## config.mk

```make
export PLATFORM = ihp-sg13g2
export DESIGN_NAME = adc_frame_controller
export DESIGN_NICKNAME = d
export VERILOG_FILES = /design/src/rtl/adc_pkg.sv /design/src/rtl/adc_iir_channel.sv /design/src/rtl/adc_frame_controller.sv
export SDC_FILE = /design/constraint.sdc
export NUM_CORES = 1
export LEC_CHECK = 0
export ABC_CLOCK_PERIOD_IN_PS = 8400
export BUFFER_PORTS_ARGS = -buffer_cell sg13g2_buf_4
export CORE_MARGIN = 25
export CORE_UTILIZATION = 65
export CTS_CLUSTER_DIAMETER = 200
export DETAILED_ROUTE_END_ITERATION = 6
export PLACE_DENSITY = 0.88
export REMOVE_ABC_BUFFERS = 1
export SYNTH_ARGS = -nofsm -noshare
export SYNTH_HDL_FRONTEND = slang
export SYNTH_SLANG_ARGS = --single-unit
```

## constraint.sdc

```tcl
create_clock -name i_clock -period 8.4 [get_ports i_clock]
set_input_delay 0.42 -clock i_clock [delete_from_list [all_inputs] [get_ports i_clock]]
set_output_delay 0.42 -clock i_clock [all_outputs]
set_load 0.05 [all_outputs]
```

## src/rtl/adc_pkg.sv

```systemverilog
// Shared types, widths and helpers for the ADC frame controller slice.
package adc_pkg;

  localparam int unsigned DATA_W          = 16;
  localparam int unsigned CNT_W           = 8;
  localparam int unsigned ADC_MAX_DEFAULT = 4095;

  typedef enum logic [2:0] {
    ST_IDLE,
    ST_SETTLE,
    ST_CHECK,
    ST_FILTER,
    ST_PRESENT
  } state_e;

  typedef struct packed {
    logic [DATA_W-1:0] ch0;
    logic [DATA_W-1:0] ch1;
  } frame_t;

  function automatic logic [CNT_W-1:0] sat_inc(input logic [CNT_W-1:0] v);
    return (v == '1) ? v : v + CNT_W'(1);
  endfunction

endpackage

```

## src/rtl/adc_iir_channel.sv

```systemverilog
// One smoothing channel: first sample after priming loads directly, later
// samples move the output a 2^-SMOOTH_SHIFT fraction toward the new value.
module adc_iir_channel
  import adc_pkg::*;
#(
  parameter int unsigned SMOOTH_SHIFT = 2,
  parameter int unsigned ADC_MAX      = ADC_MAX_DEFAULT
) (
  input  logic              i_clock,
  input  logic              i_reset,
  input  logic              en_i,
  input  logic              load_i,
  input  logic [DATA_W-1:0] sample_i,
  output logic [DATA_W-1:0] value_o
);

  localparam logic signed [DATA_W:0] MAX_S = (DATA_W+1)'(ADC_MAX);

  logic [DATA_W-1:0]        value_q, value_d;
  logic signed [DATA_W:0]   diff_c, step_c, sum_c;

  always_comb begin
    diff_c  = $signed({1'b0, sample_i}) - $signed({1'b0, value_q});
    step_c  = diff_c >>> SMOOTH_SHIFT;
    sum_c   = $signed({1'b0, value_q}) + step_c;
    value_d = value_q;
    if (en_i) begin
      if (load_i) begin
        value_d = sample_i;
      end else if (sum_c[DATA_W]) begin
        value_d = '0;
      end else if (sum_c > MAX_S) begin
        value_d = DATA_W'(ADC_MAX);
      end else begin
        value_d = sum_c[DATA_W-1:0];
      end
    end
  end

  always_ff @(posedge i_clock or posedge i_reset) begin
    if (i_reset) value_q <= '0;
    else         value_q <= value_d;
  end

  assign value_o = value_q;

endmodule

```

## src/rtl/adc_frame_controller.sv

```systemverilog
// Synchronizes SPI frame-complete, settles/captures two ADC samples, rejects
// out-of-range frames, smooths and presents them, and watches link health.
module adc_frame_controller
  import adc_pkg::*;
#(
  parameter int unsigned TIMEOUT_CYCLES = 65536,
  parameter int unsigned SMOOTH_SHIFT   = 2,
  parameter int unsigned ADC_MAX        = ADC_MAX_DEFAULT
) (
  input  logic              i_clock,
  input  logic              i_reset,
  input  logic              i_data_received,
  input  logic [DATA_W-1:0] i_data0,
  input  logic [DATA_W-1:0] i_data1,
  input  logic              i_ready,
  output logic              o_valid,
  output logic [DATA_W-1:0] o_pitch,
  output logic [DATA_W-1:0] o_harmonics,
  output logic              o_link_ok,
  output logic [CNT_W-1:0]  o_error_count,
  output logic [CNT_W-1:0]  o_overrun_count
);

  localparam int unsigned       WD_W     = $clog2(TIMEOUT_CYCLES + 1);
  localparam logic [WD_W-1:0]   WD_LIMIT = WD_W'(TIMEOUT_CYCLES);
  localparam logic [DATA_W-1:0] MAX_W    = DATA_W'(ADC_MAX);

  // [0],[1] synchronizer stages, [2] previous synchronized level
  logic [2:0]       sync_q;
  logic             frame_evt_c;
  logic [WD_W-1:0]  wd_q;
  logic             timeout_c;

  state_e           state_q;
  logic             settle_q;
  frame_t           hold_q;
  logic             valid_q;
  logic             link_q;
  logic             primed_q;
  logic [CNT_W-1:0] err_q;
  logic [CNT_W-1:0] ovr_q;
  logic             filt_en_c;

  assign frame_evt_c = sync_q[1] & ~sync_q[2];
  assign timeout_c   = (wd_q == WD_LIMIT);
  assign filt_en_c   = (state_q == ST_FILTER);

  always_ff @(posedge i_clock or posedge i_reset) begin
    if (i_reset) sync_q <= '0;
    else         sync_q <= {sync_q[1:0], i_data_received};
  end

  always_ff @(posedge i_clock or posedge i_reset) begin
    if (i_reset)          wd_q <= '0;
    else if (frame_evt_c) wd_q <= '0;
    else if (!timeout_c)  wd_q <= wd_q + WD_W'(1);
  end

  always_ff @(posedge i_clock or posedge i_reset) begin
    if (i_reset) begin
      state_q  <= ST_IDLE;
      settle_q <= 1'b0;
      hold_q   <= '0;
      valid_q  <= 1'b0;
      link_q   <= 1'b0;
      primed_q <= 1'b0;
      err_q    <= '0;
      ovr_q    <= '0;
    end else begin
      // Lost link forgets the filter history so the next good frame loads directly
      if (timeout_c) begin
        link_q   <= 1'b0;
        primed_q <= 1'b0;
      end
      case (state_q)
        ST_IDLE: begin
          if (frame_evt_c) begin
            state_q  <= ST_SETTLE;
            settle_q <= 1'b0;
          end
        end
        ST_SETTLE: begin
          if (settle_q) begin
            hold_q  <= '{ch0: i_data0, ch1: i_data1};
            state_q <= ST_CHECK;
          end else begin
            settle_q <= 1'b1;
          end
        end
        ST_CHECK: begin
          if ((hold_q.ch0 > MAX_W) || (hold_q.ch1 > MAX_W)) begin
            err_q   <= sat_inc(err_q);
            state_q <= ST_IDLE;
          end else begin
            link_q  <= 1'b1;
            state_q <= ST_FILTER;
          end
        end
        ST_FILTER: begin
          primed_q <= 1'b1;
          valid_q  <= 1'b1;
          state_q  <= ST_PRESENT;
        end
        ST_PRESENT: begin
          // An accepted frame is not an overrun even if a new one lands the same cycle
          if (i_ready) begin
            valid_q  <= 1'b0;
            settle_q <= 1'b0;
            state_q  <= frame_evt_c ? ST_SETTLE : ST_IDLE;
          end else if (frame_evt_c) begin
            ovr_q    <= sat_inc(ovr_q);
            valid_q  <= 1'b0;
            settle_q <= 1'b0;
            state_q  <= ST_SETTLE;
          end
        end
        default: state_q <= ST_IDLE;
      endcase
    end
  end

  adc_iir_channel #(.SMOOTH_SHIFT(SMOOTH_SHIFT), .ADC_MAX(ADC_MAX)) u_pitch (
    .i_clock  (i_clock),
    .i_reset  (i_reset),
    .en_i     (filt_en_c),
    .load_i   (~primed_q),
    .sample_i (hold_q.ch0),
    .value_o  (o_pitch)
  );

  adc_iir_channel #(.SMOOTH_SHIFT(SMOOTH_SHIFT), .ADC_MAX(ADC_MAX)) u_harm (
    .i_clock  (i_clock),
    .i_reset  (i_reset),
    .en_i     (filt_en_c),
    .load_i   (~primed_q),
    .sample_i (hold_q.ch1),
    .value_o  (o_harmonics)
  );

  assign o_valid         = valid_q;
  assign o_link_ok       = link_q;
  assign o_error_count   = err_q;
  assign o_overrun_count = ovr_q;

endmodule

```

# After elaboration in Yosys (flattened, before gate mapping)
# Cells that the tools add are included.
# word_totals
register_bits	107
latch_bits	0
mem_bits_rw	0
romBits	0
inputBits	36
out_inout_bits	50
word_cells	73
n_memories	0
# classes
add_sub_neg	7
n_mul	0
div_mod_pow	0
magnitude_cmp	4
eq_ne	10
shifts	0
mux	25
bitwise_logic	5
n_reduce_logical	9
# op_table
cell	n
$mux 16	6
$add 17x15->17	2
$gt 17x13->1 const B	2
$mux 17	2
$sub 16x16->17	2
$gt 16x12->1 const B	2
$add 17x1->17 const B	1
$eq 17x17->1 const B	1
$add 8x1->8 const B	2
$eq 8x8->1 const B	2
$pmux 3 s5	1
$mux 1	10
$mux 3	3
$eq 3x2->1 const B	2
$ne 2x2->1 const B	2
$not 1->1	4
$reduce_and 2->1	2
$reduce_and 4->1	1
$reduce_bool 2->1	2
$eq 3x1->1 const B	1
$eq 3x3->1 const B	1
$logic_not 3->1	1
$ne 3x3->1 const B	1
$pmux 1 s3	1
6 further kinds	6

# Logic depth before layout (Yosys ltp)
# Gate-level depths: netlist of run 1.
# logic_depth
depth_word	6
depth_mapped	26

# Modules after synthesis
# Synthesis of run 1 repeated with hierarchy kept, for this count alone.
# unflattened
hier_cells	1097
area_unflattened_um2	15268.6
# modules_own_cells
module	n_inst	cells_each	area_per_inst_um2	seq_area_each_um2
adc_iir_channel	2	414	4667.8	783.8
adc_frame_controller	1	269	5933.0	3674.2

# Worst setup path after synthesis of run 1
# OpenSTA, ideal clock, no wires.
# synth_path
path_type	register to register
startpoint	register u_harm.value_q[0] (netlist: u_harm.value_o[0])
endpoint	register u_harm.value_q[11] (netlist: u_harm.value_o[11])
setup_ps	120
arrival_time_ps	3317
t_required_ps	8280
path_slack_ps	4963
path_stages_with_launch	23
path_buffers	6
synth_period_minus_slack_ps	3437
path_cell_list	dfrbpq_1 > buf_4 > nor2b_2 > a221oi_1 > buf_2 > o21ai_1 > a21oi_2 > nor4_2 > nor4_2 > or3_1 > buf_1 > a221oi_1 > buf_4 > a21o_2 > mux4_1 > nor4_2 > and4_1 > nor4_2 > a221oi_1 > buf_8 > buf_16 > and3_1 > nor3_1
# synth_via
elab_chain_cells	6
# synth_lines
item	line_no	rtl
start, declared	adc_iir_channel.sv:19	logic [DATA_W-1:0] value_q, value_d;
start signal, assigned	adc_iir_channel.sv:42	else value_q <= value_d;
$sub 16x16->17	adc_iir_channel.sv:23	diff_c = $signed({1'b0, sample_i}) - $signed({1'b0, value_q});
$add 17x15->17 *	adc_iir_channel.sv:25	sum_c = $signed({1'b0, value_q}) + step_c;
$gt 17x13->1	adc_iir_channel.sv:32	end else if (sum_c > MAX_S) begin
$mux 16	adc_iir_channel.sv:32	
$mux 16 *	adc_iir_channel.sv:30	end else if (sum_c[DATA_W]) begin
$mux 16 *	adc_iir_channel.sv:28	if (load_i) begin
# Every way passes the cells marked *; elsewhere a longest branch is shown, timed or not.
# A chain may end at the register's enable or synchronous reset.

# Worst setup path in the final report of run 1
# layout_path
startpoint	register u_harm.value_q[2] (netlist: u_harm.value_o[2])
endpoint	register u_harm.value_q[0] (netlist: u_harm.value_o[0])
# The elaborated chain is that of the path after synthesis.

==> flow_summary.json, run 1 <==
{
  "mostFrequentLayoutCell": "nand2_1",
  "placed_area_um2": 17300,
  "routabilityCongestion": 0.500,
  "hpwl_mm": 25.5,
  "fin_cells": 1310,
  "htreeDepth": 4,
  "dieWidth_um": 209,
  "hold_class": "flip-flop to flip-flop",
  "die_area_um2": 43800,
  "portBuffers": 85,
  "crit_chain": "buf_1 -> nand2b_1 -> and2_1 -> a221oi_1 -> a21oi_2 -> nor4_2 -> nor4_2 -> or3_1 -> a221oi_1 -> a21o_2 -> mux4_1 -> nor4_2 -> and4_1 -> nor4_2 -> a221oi_1 -> buf_1 -> and4_1 -> a221oi_1",
  "dp_slack_ps": 4340,
  "die_height_um": 209,
  "busiest_layer": "Metal2",
  "detail_route.iter0.violations": 721,
  "vias": 9022,
  "gr-usage-metal4_pct": 0.246,
  "hold_buffers": 0,
  "drt-total-wl_mm": 33.3,
  "period_needed_ps": 4210,
  "metal2_usage_pct": 26.6,
  "clk_pin_slew_worst_paths_ps": 30,
  "cts_buffers": 17,
  "cts_post_setup_buffers_inserted": 0,
  "grt-ovfl-total": 0,
  "violations": "max-fanout violations",
  "tns_ps": 0,
  "dp.cells": 1288,
  "worst-setup-path-type": "flip-flop to flip-flop",
  "worstPathRequired_ps": 8560,
  "initial_core_util_pct": 67.2,
  "slew_headroom_pct": 81.8,
  "clock_sinks": 107,
  "cap_viol_max_count": 0,
  "drcViolationCount": 0,
  "ant_nets": 0,
  "insertion_delay_ps": 300,
  "fin_crit_sh_pct": 50.1,
  "syn_inst": 1233,
  "grt_max_degree": 17,
  "setup_ws_ps": 4190,
  "firstDrtPassIters": 5,
  "crit_arrival_ps": 4370,
  "netlist_area_um2": 16500,
  "cp_max_fo": 8,
  "grt_pass1_vias": 8619,
  "synth_ff_type": "dfrbpq_1",
  "drv_slew": 0,
  "final_nets": 1343,
  "cp_top_family": "simple AND/OR/NAND/NOR gates",
  "rsz0062_at_grt": "false",
  "ys_ff_latch": 107,
  "nWellTaps": 0,
  "setup-violations-final": 0,
  "most-common-layout-cells": "122 x nand2_1, 121 x nor2_1, 117 x o21ai_1",
  "cts_tree": "done",
  "cts_root_buf": "buf_8",
  "area_growth_pct": 9.86,
  "cp_num_buf_inv": 2,
  "vias_per_cell": 6.89,
  "grt_pass1_wl_mm": 54.4,
  "worst_path_max_delay_cell": "a221oi_1",
  "worst_pin_slew_ps": 457,
  "fmax_ghz": 0.238,
  "diodes": 0,
  "hold_violations": 0,
  "num_rows": 41,
  "critPathMaxStageDelay_ps": 420,
  "synth_top_area_share_pct": 31.8,
  "ios": 86,
  "grt_use_total_pct": 9.99,
  "synthTopCellsByArea": "dfrbpq_1 32%, o21ai_1 6.4%, xnor2_1 6.3%",
  "netlist-cell-type-count": 37,
  "cts_resized": 0,
  "final_area_um2": 18100,
  "wl_per_cell_um": 25.5,
  "outcome": "finished with violations",
  "yosys.area.top_type": "dfrbpq_1",
  "finClkSkew_ps": 7.18,
  "end_kind": "flip-flop",
  "core_um2": 24500,
  "drv_fanout": 1,
  "gr-usage-metal3_pct": 14.4,
  "antenna_found_initial": 0,
  "drive_gt1_share_pct": 9.39,
  "postSynthAreaPerCell_um2": 13.4,
  "synth.yosys.warnings": 1,
  "clock_path_buffers": 2,
  "ys_seq_area_share_pct": 31.8,
  "cp-start-kind": "flip-flop"
}
-- synth_stat cells (2+ instances only) --
master,number
nor3_1,49
buf_2,13
nand3b_1,11
buf_8,2
buf_4,10
o21ai_1,117
nand3_1,68
buf_1,85
and2_1,19
a22oi_1,22
dfrbpq_1,107
a21o_2,2
a21oi_2,4
or2_1,16
xor2_1,28
and3_1,8
inv_1,58
a221oi_1,29
nor2_1,121
a21oi_1,56
or3_1,9
nand4_1,22
nor2b_1,22
a21o_1,22
nand2_1,122
and4_1,12
nor4_2,12
nand2b_1,35
or4_1,7
xnor2_1,72
nor4_1,26
mux2_1,42
-- stage by stage --
stage	hold slack, ps	utilization (%)
2_1_floorplan	184	-
3_3_place_gp	185	70.6
3_5_place_dp	186	70.6
4_1_cts	178	73.8
5_1_grt	173	73.8
6_report	193	73.8
-- state kept, by name, summed over array words and instances (netlist names) --
| register | cells |
|---|---|
| o_error_count | 8 |
| primed_q | 1 |
| u_harm.value_o | 16 |
| o_valid | 1 |
| wd_q | 17 |
| hold_q | 32 |
| settle_q | 1 |
| o_link_ok | 1 |
| sync_q | 3 |
| o_overrun_count | 8 |
| state_q | 3 |
| u_pitch.value_o | 16 |
-- final timing paths --
| path | start | to | slack (ps) | cells past startpoint |
|---|---|---|---|---|
| setup / recovery | u_harm.value_o[2]$_DFFE_PP0P_ | u_harm.value_o[0]$_DFFE_PP0P_ | 4190 | 18 |
| hold / removal | sync_q[0]$_DFF_PP0_ | sync_q[1]$_DFF_PP0_ | 190 | 0 |
| setup reg to reg | u_harm.value_o[2]$_DFFE_PP0P_ | u_harm.value_o[0]$_DFFE_PP0P_ | 4190 | 18 |
| hold reg to reg | sync_q[0]$_DFF_PP0_ | sync_q[1]$_DFF_PP0_ | 190 | 0 |
| max in group asynchronous | i_reset | o_overrun_count[3]$_DFFE_PP0P_ | 6880 | 6 |
| min in group asynchronous | i_reset | hold_q[12]$_DFFE_PP0P_ | 490 | 2 |
-- logic make-up (layout without fill, tap and decap cells) --
family | count (synthesis) | after routing | share of synthesized area [%]
flops | 107 | 107 | 31.8
compound gates | 252 | 252 | 15.7
buf+inv | 170 | 247 | 7.86
simple gates | 561 | 561 | 30.9
mux | 43 | 43 | 4.85
xor+xnor | 100 | 100 | 8.80
-- cell type report --
| class | instances | area [µm²] |
|---|---|---|
| Multi-Input combinational cell | 956 | 9950 |
| Sequential cell | 107 | 5240 |
| Fill cell | 1134 | 6440 |
| Inverter | 59 | 323 |
| Clock buffer | 17 | 749 |
| Timing Repair Buffer | 166 | 1820 |
| Clock inverter | 5 | 27.2 |
-- layer usage --
metal	routed length (µm)	part of all wire, %
Metal5	13	0.039
Metal3	13800	41
Metal4	2000	6.0
Metal2	17600	53
Power of run 1 is not shown: default switching activity piles up to over one toggle a cycle in this logic, so the estimate is an artifact.
==> run 2, diff against run 1 <==
--- a/config.mk
+++ b/config.mk
@@ -5,13 +5,13 @@
 export SDC_FILE = /design/constraint.sdc
 export NUM_CORES = 1
 export LEC_CHECK = 0
-export ABC_CLOCK_PERIOD_IN_PS = 8400
+export ABC_CLOCK_PERIOD_IN_PS = 4150
 export BUFFER_PORTS_ARGS = -buffer_cell sg13g2_buf_4
 export CORE_MARGIN = 25
-export CORE_UTILIZATION = 65
+export CORE_UTILIZATION = 62
 export CTS_CLUSTER_DIAMETER = 200
 export DETAILED_ROUTE_END_ITERATION = 6
-export PLACE_DENSITY = 0.88
+export PLACE_DENSITY = 0.84
 export REMOVE_ABC_BUFFERS = 1
 export SYNTH_ARGS = -nofsm -noshare
 export SYNTH_HDL_FRONTEND = slang
==> constraint.sdc (replaced) <==
create_clock -name i_clock -period 4.15 [get_ports i_clock]
set_input_delay 0.2075 -clock i_clock [delete_from_list [all_inputs] [get_ports i_clock]]
set_output_delay 0.2075 -clock i_clock [all_outputs]
set_load 0.05 [all_outputs]
==> run 2 against run 1 <==
Against the previous run:
- the flow still finishes with violations (max-fanout violations)
- clock-buffer cell count stayed put
- worst hold slack worse by 96 ps
- worst setup slack worse by 3800 ps
- register-to-register slack worse by 3800 ps
- final cell count is 0.99% higher
- non-clock buffer count is 13 higher
- core utilization is 3.0 points lower
- first-iteration DRC count is 24% lower
- largest cell class unchanged
==> flow_summary.json, run 2 (synthesis results as in run 1) <==
{
  "fin_crit_sh_pct": 90.5,
  "drive_gt1_share_pct": 9.52,
  "crit_start": "u_pitch.value_o[2]$_DFFE_PP0P_",
  "ios": 86,
  "routabilityCongestion": 0.507,
  "hpwl_mm": 25.4,
  "drv_fanout": 1,
  "crit_arrival_ps": 3930,
  "worstPathRequired_ps": 4320,
  "vias_per_cell": 6.60,
  "critPathMaxStageDelay_ps": 260,
  "outcome": "finished with violations",
  "drt-metal2-wl_mm": 17.1,
  "die_height_um": 213,
  "core_um2": 25800,
  "die_area_um2": 45400,
  "wl_metal3_mm": 13.9,
  "insertion_delay_ps": 300,
  "fmax_ghz": 0.266,
  "grt_max_degree": 17,
  "firstDrtPassIters": 5,
  "violations": "max-fanout violations",
  "placed_area_um2": 17400,
  "htreeDepth": 4,
  "final_nets": 1356,
  "slew_headroom_pct": 78.7,
  "cts_tree": "done",
  "cp_max_fo": 8,
  "setup-violations-final": 0,
  "portBuffers": 85,
  "clk_pin_slew_worst_paths_ps": 30,
  "vias": 8738,
  "grt-ovfl-total": 0,
  "crit_path_frequent_cell": "o21ai_1",
  "ant_nets": 0,
  "r2r_start": "u_pitch.value_o[2]$_DFFE_PP0P_",
  "worst_pin_slew_ps": 534,
  "most-common-layout-cells": "122 x nand2_1, 121 x nor2_1, 117 x o21ai_1",
  "final_area_um2": 18200,
  "critPathCapture": "u_pitch.value_o[6]$_DFFE_PP0P_",
  "antenna_found_initial": 0,
  "period_needed_ps": 3760,
  "wl_per_cell_um": 24.5,
  "detail_route.iter0.violations": 550,
  "cp-start-kind": "flip-flop",
  "end_kind": "flip-flop",
  "hold_class": "input pin to flip-flop",
  "diodes": 0,
  "highest_layer": "Metal4",
  "nWellTaps": 0,
  "dieWidth_um": 213,
  "crit_chain": "buf_1 -> nor2b_1 -> nor3_1 -> a21oi_2 -> nand4_1 -> a221oi_1 -> buf_2 -> o21ai_1 -> buf_1 -> a221oi_1 -> buf_2 -> o21ai_1 -> nand3_1 -> xnor2_1 -> xnor2_1 -> nor4_1 -> o21ai_1 -> nand3_1 -> nand3_1 -> buf_1 -> o21ai_1 -> a22oi_1",
  "finClkSkew_ps": 6.64,
  "largest_reg_flops": 32,
  "r2r_cells": 22,
  "drt-total-wl_mm": 32.4,
  "grt_pass1_wl_mm": 52.7,
  "cts_buffers": 17,
  "routed-wl-metal4_mm": 1.34,
  "r2r_end": "u_pitch.value_o[6]$_DFFE_PP0P_",
  "regToRegSetupSlack_ps": 390,
  "tns_ps": 0,
  "grt_use_total_pct": 9.52,
  "cap_viol_max_count": 0,
  "clock_path_buffers": 2,
  "cts_root_buf": "buf_8",
  "clock_sinks": 107,
  "initial_core_util_pct": 64.0,
  "grt_pass1_vias": 8613,
  "reg_top3": "hold_q x32, wd_q x17",
  "area_growth_pct": 10.5,
  "worst_path_max_delay_cell": "nand4_1",
  "hold_violations": 0,
  "drcViolationCount": 0,
  "largest_register": "hold_q",
  "num_rows": 42,
  "worst-setup-path-type": "flip-flop to flip-flop",
  "mostFrequentLayoutCell": "nand2_1",
  "drv_slew": 0
}
## run 2: cell types whose count changed in the layout (fill, tap and decap cells not counted)
cell / delta
buf_2: +3
dlygate4sd3_1: +1
buf_1: +9
## run 2: metal layers
metal	vias to the layer above	GRT usage (%)
Metal4	0	0.184
Metal5	-	0
Metal3	255	14.6
Metal2	3961	24.3
Metal1	4522	-
## run 2: how the worst min path moves through the flow
stage | slack (ps) | to | from | cells past startpoint
5_1_grt | 60 | hold_q[31]$_DFFE_PP0P_ | i_data0[15] | 2
3_5_place_dp | 190 | sync_q[1]$_DFF_PP0_ | sync_q[0]$_DFF_PP0_ | 0
4_1_cts | 70 | hold_q[15]$_DFFE_PP0P_ | i_data1[15] | 2
3_3_place_gp | 190 | sync_q[1]$_DFF_PP0_ | sync_q[0]$_DFF_PP0_ | 0
6_report | 100 | hold_q[10]$_DFFE_PP0P_ | i_data1[10] | 2
2_1_floorplan | 180 | sync_q[1]$_DFF_PP0_ | sync_q[0]$_DFF_PP0_ | 0
## run 2: cell type report
| cell class | instances | area (µm²) |
|---|---|---|
| Timing Repair Buffer | 179 | 1930 |
| Inverter | 59 | 323 |
| Fill cell | 1262 | 7540 |
| Clock inverter | 5 | 27.2 |
| Sequential cell | 107 | 5240 |
| Clock buffer | 17 | 749 |
| Multi-Input combinational cell | 956 | 9950 |
## run 2: worst max-delay path, delay by kind of cell, from the launching register on
family	cells	cell delay (ps)
buffers and inverters	5	790
DFF	1	210
xor gates and xnor gates	2	430
AOI/OAI and AO/OA	8	1000
and+or+nand+nor	7	1200
## run 2: through the flow
stage / hold WS, ps / cells / worst slack, ps / util, %
2_1_floorplan: 184 / 1122 / 245 / -
3_3_place_gp: 186 / 1294 / 372 / 67.5
3_5_place_dp: 190 / 1294 / 176 / 67.5
4_1_cts: 72.1 / 1317 / 161 / 70.6
5_1_grt: 56.3 / 1323 / -0.267 / 70.7
6_report: 97.4 / 1323 / 393 / 70.7
## run 2: timing repair
item                                   4_1_cts  5_1_grt
resized for setup                            0        0
setup buffers                                0        6
hold buffers                                 1        0
setup endpoints to repair                    0       19
endpoints found under the hold margin        1        0
Power of run 2 is left out for the same reason.
==> run 3, diff against run 2 <==
--- a/config.mk
+++ b/config.mk
@@ -8,10 +8,11 @@
 export ABC_CLOCK_PERIOD_IN_PS = 4150
 export BUFFER_PORTS_ARGS = -buffer_cell sg13g2_buf_4
 export CORE_MARGIN = 25
-export CORE_UTILIZATION = 62
+export CORE_UTILIZATION = 60
 export CTS_CLUSTER_DIAMETER = 200
 export DETAILED_ROUTE_END_ITERATION = 6
-export PLACE_DENSITY = 0.84
+export MAX_ROUTING_LAYER = Metal4
+export PLACE_DENSITY = 0.82
 export REMOVE_ABC_BUFFERS = 1
 export SYNTH_ARGS = -nofsm -noshare
 export SYNTH_HDL_FRONTEND = slang
==> run 3 against run 2 <==
Against the previous run:
- the flow still finishes with violations (max-fanout violations)
- worst hold slack got worse by 0.87 ps
- final cell count up 0.15%
- worst setup slack lost 92 ps
- flip-flop and latch count is the same
- sequential share of layout area barely moved
- register-to-register slack got worse by 90 ps
- die area up 2.6%
- wire length grew 0.69%
- clock-buffer cell count is the same
- highest routed layer unchanged
==> flow_summary.json, run 3 (synthesis results as in run 1) <==
{
  "tns_ps": 0,
  "worst_pin_slew_ps": 422,
  "hold_depth": 2,
  "grt_pass1_wl_mm": 52.6,
  "ios": 86,
  "ant_nets": 0,
  "htreeDepth": 4,
  "wl_per_cell_um": 24.6,
  "hold_violations": 0,
  "cp_num_cells": 19,
  "nWellTaps": 0,
  "worstPathRequired_ps": 4330,
  "fmax_ghz": 0.260,
  "period_needed_ps": 3850,
  "drive_gt1_share_pct": 9.43,
  "end_kind": "flip-flop",
  "cts_resized": 0,
  "routabilityCongestion": 0.619,
  "clk_pin_slew_worst_paths_ps": 30,
  "outcome": "finished with violations",
  "die_area_um2": 46600,
  "worst-setup-path-type": "flip-flop to flip-flop",
  "cts_root_buf": "buf_8",
  "fin_cells": 1325,
  "final_nets": 1358,
  "largest_register": "hold_q",
  "finClkSkew_ps": 6.15,
  "mostFrequentLayoutCell": "nand2_1",
  "num_rows": 43,
  "rsz0062_at_grt": "false",
  "antenna_found_initial": 0,
  "cp_top_family": "compound AO/OA/AOI/OAI gates",
  "firstDrtPassIters": 6,
  "fin_crit_sh_pct": 92.7,
  "area_growth_pct": 10.6,
  "setup-violations-final": 0,
  "grt_pass1_vias": 8528,
  "drv_slew": 0,
  "crit_chain": "nand2b_2 -> a221oi_1 -> o21ai_1 -> a21oi_2 -> nor4_2 -> nor4_2 -> buf_1 -> a21o_2 -> and2_1 -> xnor2_1 -> a22oi_1 -> a21o_1 -> a221oi_1 -> and4_1 -> nor4_2 -> a221oi_1 -> buf_1 -> and4_1 -> nor4_2",
  "insertion_delay_ps": 300,
  "placed_area_um2": 17400,
  "reg_top3": "hold_q x32, wd_q x17",
  "drcViolationCount": 0,
  "r2r_cells": 19,
  "cts_buffers": 17,
  "dieWidth_um": 216,
  "largest_reg_flops": 32,
  "diodes": 0,
  "cts_tree": "done",
  "hpwl_mm": 25.5,
  "grt_use_total_pct": 13.0,
  "drt-total-wl_mm": 32.6,
  "crit_arrival_ps": 4030,
  "vias": 8938,
  "violations": "max-fanout violations",
  "detail_route.iter0.violations": 726,
  "initial_core_util_pct": 61.4,
  "hold_class": "input pin to flip-flop",
  "cp_max_fo": 8,
  "vias_per_cell": 6.75,
  "worst_path_max_delay_cell": "a221oi_1",
  "clock_sinks": 107,
  "slew_headroom_pct": 83.2,
  "grt-ovfl-total": 0,
  "drv_fanout": 1,
  "dp.cells": 1298,
  "clock_path_buffers": 2,
  "cp_num_buf_inv": 2,
  "die_height_um": 216,
  "core_um2": 26800,
  "grt_max_degree": 17,
  "final_area_um2": 18200,
  "cp-start-kind": "flip-flop",
  "crit_path_frequent_cell": "nor4_2",
  "cap_viol_max_count": 0,
  "portBuffers": 85,
  "most-common-layout-cells": "122 x nand2_1, 121 x nor2_1, 117 x o21ai_1",
  "critPathMaxStageDelay_ps": 370
}
run 3: metal layers:
layer,vias to the layer above,track usage [%],wire length (µm)
Metal3,313,13.6,13600
Metal5,-,-,0
Metal4,0,0,1430
Metal1,4537,-,-
Metal2,4088,25.2,17500
run 3: worst paths after layout:
path | from | endpoint | slack [ps]
worst max-delay path | u_harm.value_o[1]$_DFFE_PP0P_ | u_harm.value_o[2]$_DFFE_PP0P_ | 300
min in group asynchronous | i_reset | hold_q[13]$_DFFE_PP0P_ | 270
worst max register to register | u_harm.value_o[1]$_DFFE_PP0P_ | u_harm.value_o[2]$_DFFE_PP0P_ | 300
worst min register to register | sync_q[0]$_DFF_PP0_ | sync_q[1]$_DFF_PP0_ | 190
worst min-delay path | i_data0[4] | hold_q[20]$_DFFE_PP0P_ | 100
max in group asynchronous | i_reset | u_pitch.value_o[1]$_DFFE_PP0P_ | 2820
run 3: layout make-up:
cell class / count / area, µm²
Clock buffer: 17 / 749
Clock inverter: 5 / 27.2
Fill cell: 1355 / 8600
Inverter: 59 / 323
Multi-Input combinational cell: 956 / 9950
Sequential cell: 107 / 5240
Timing Repair Buffer: 181 / 1940
run 3: timing repair:
action | 4_1_cts | 5_1_grt
endpoints found under the hold margin | 1 | 0
hold buffers | 1 | 0
endpoints found under the setup margin | 0 | 10
setup buffers | 0 | 4
run 3: metrics by stage:
step                util [%]  hold WS [ps]  worst slack (ps)
finish                  67.9          96.5               301
global route            67.9          62.0              34.6
CTS                     67.8          73.5               267
detailed placement      64.9           186               296
global placement        64.9           186               428
floorplan                  -           184               245
Power of run 3 is left out for the same reason.
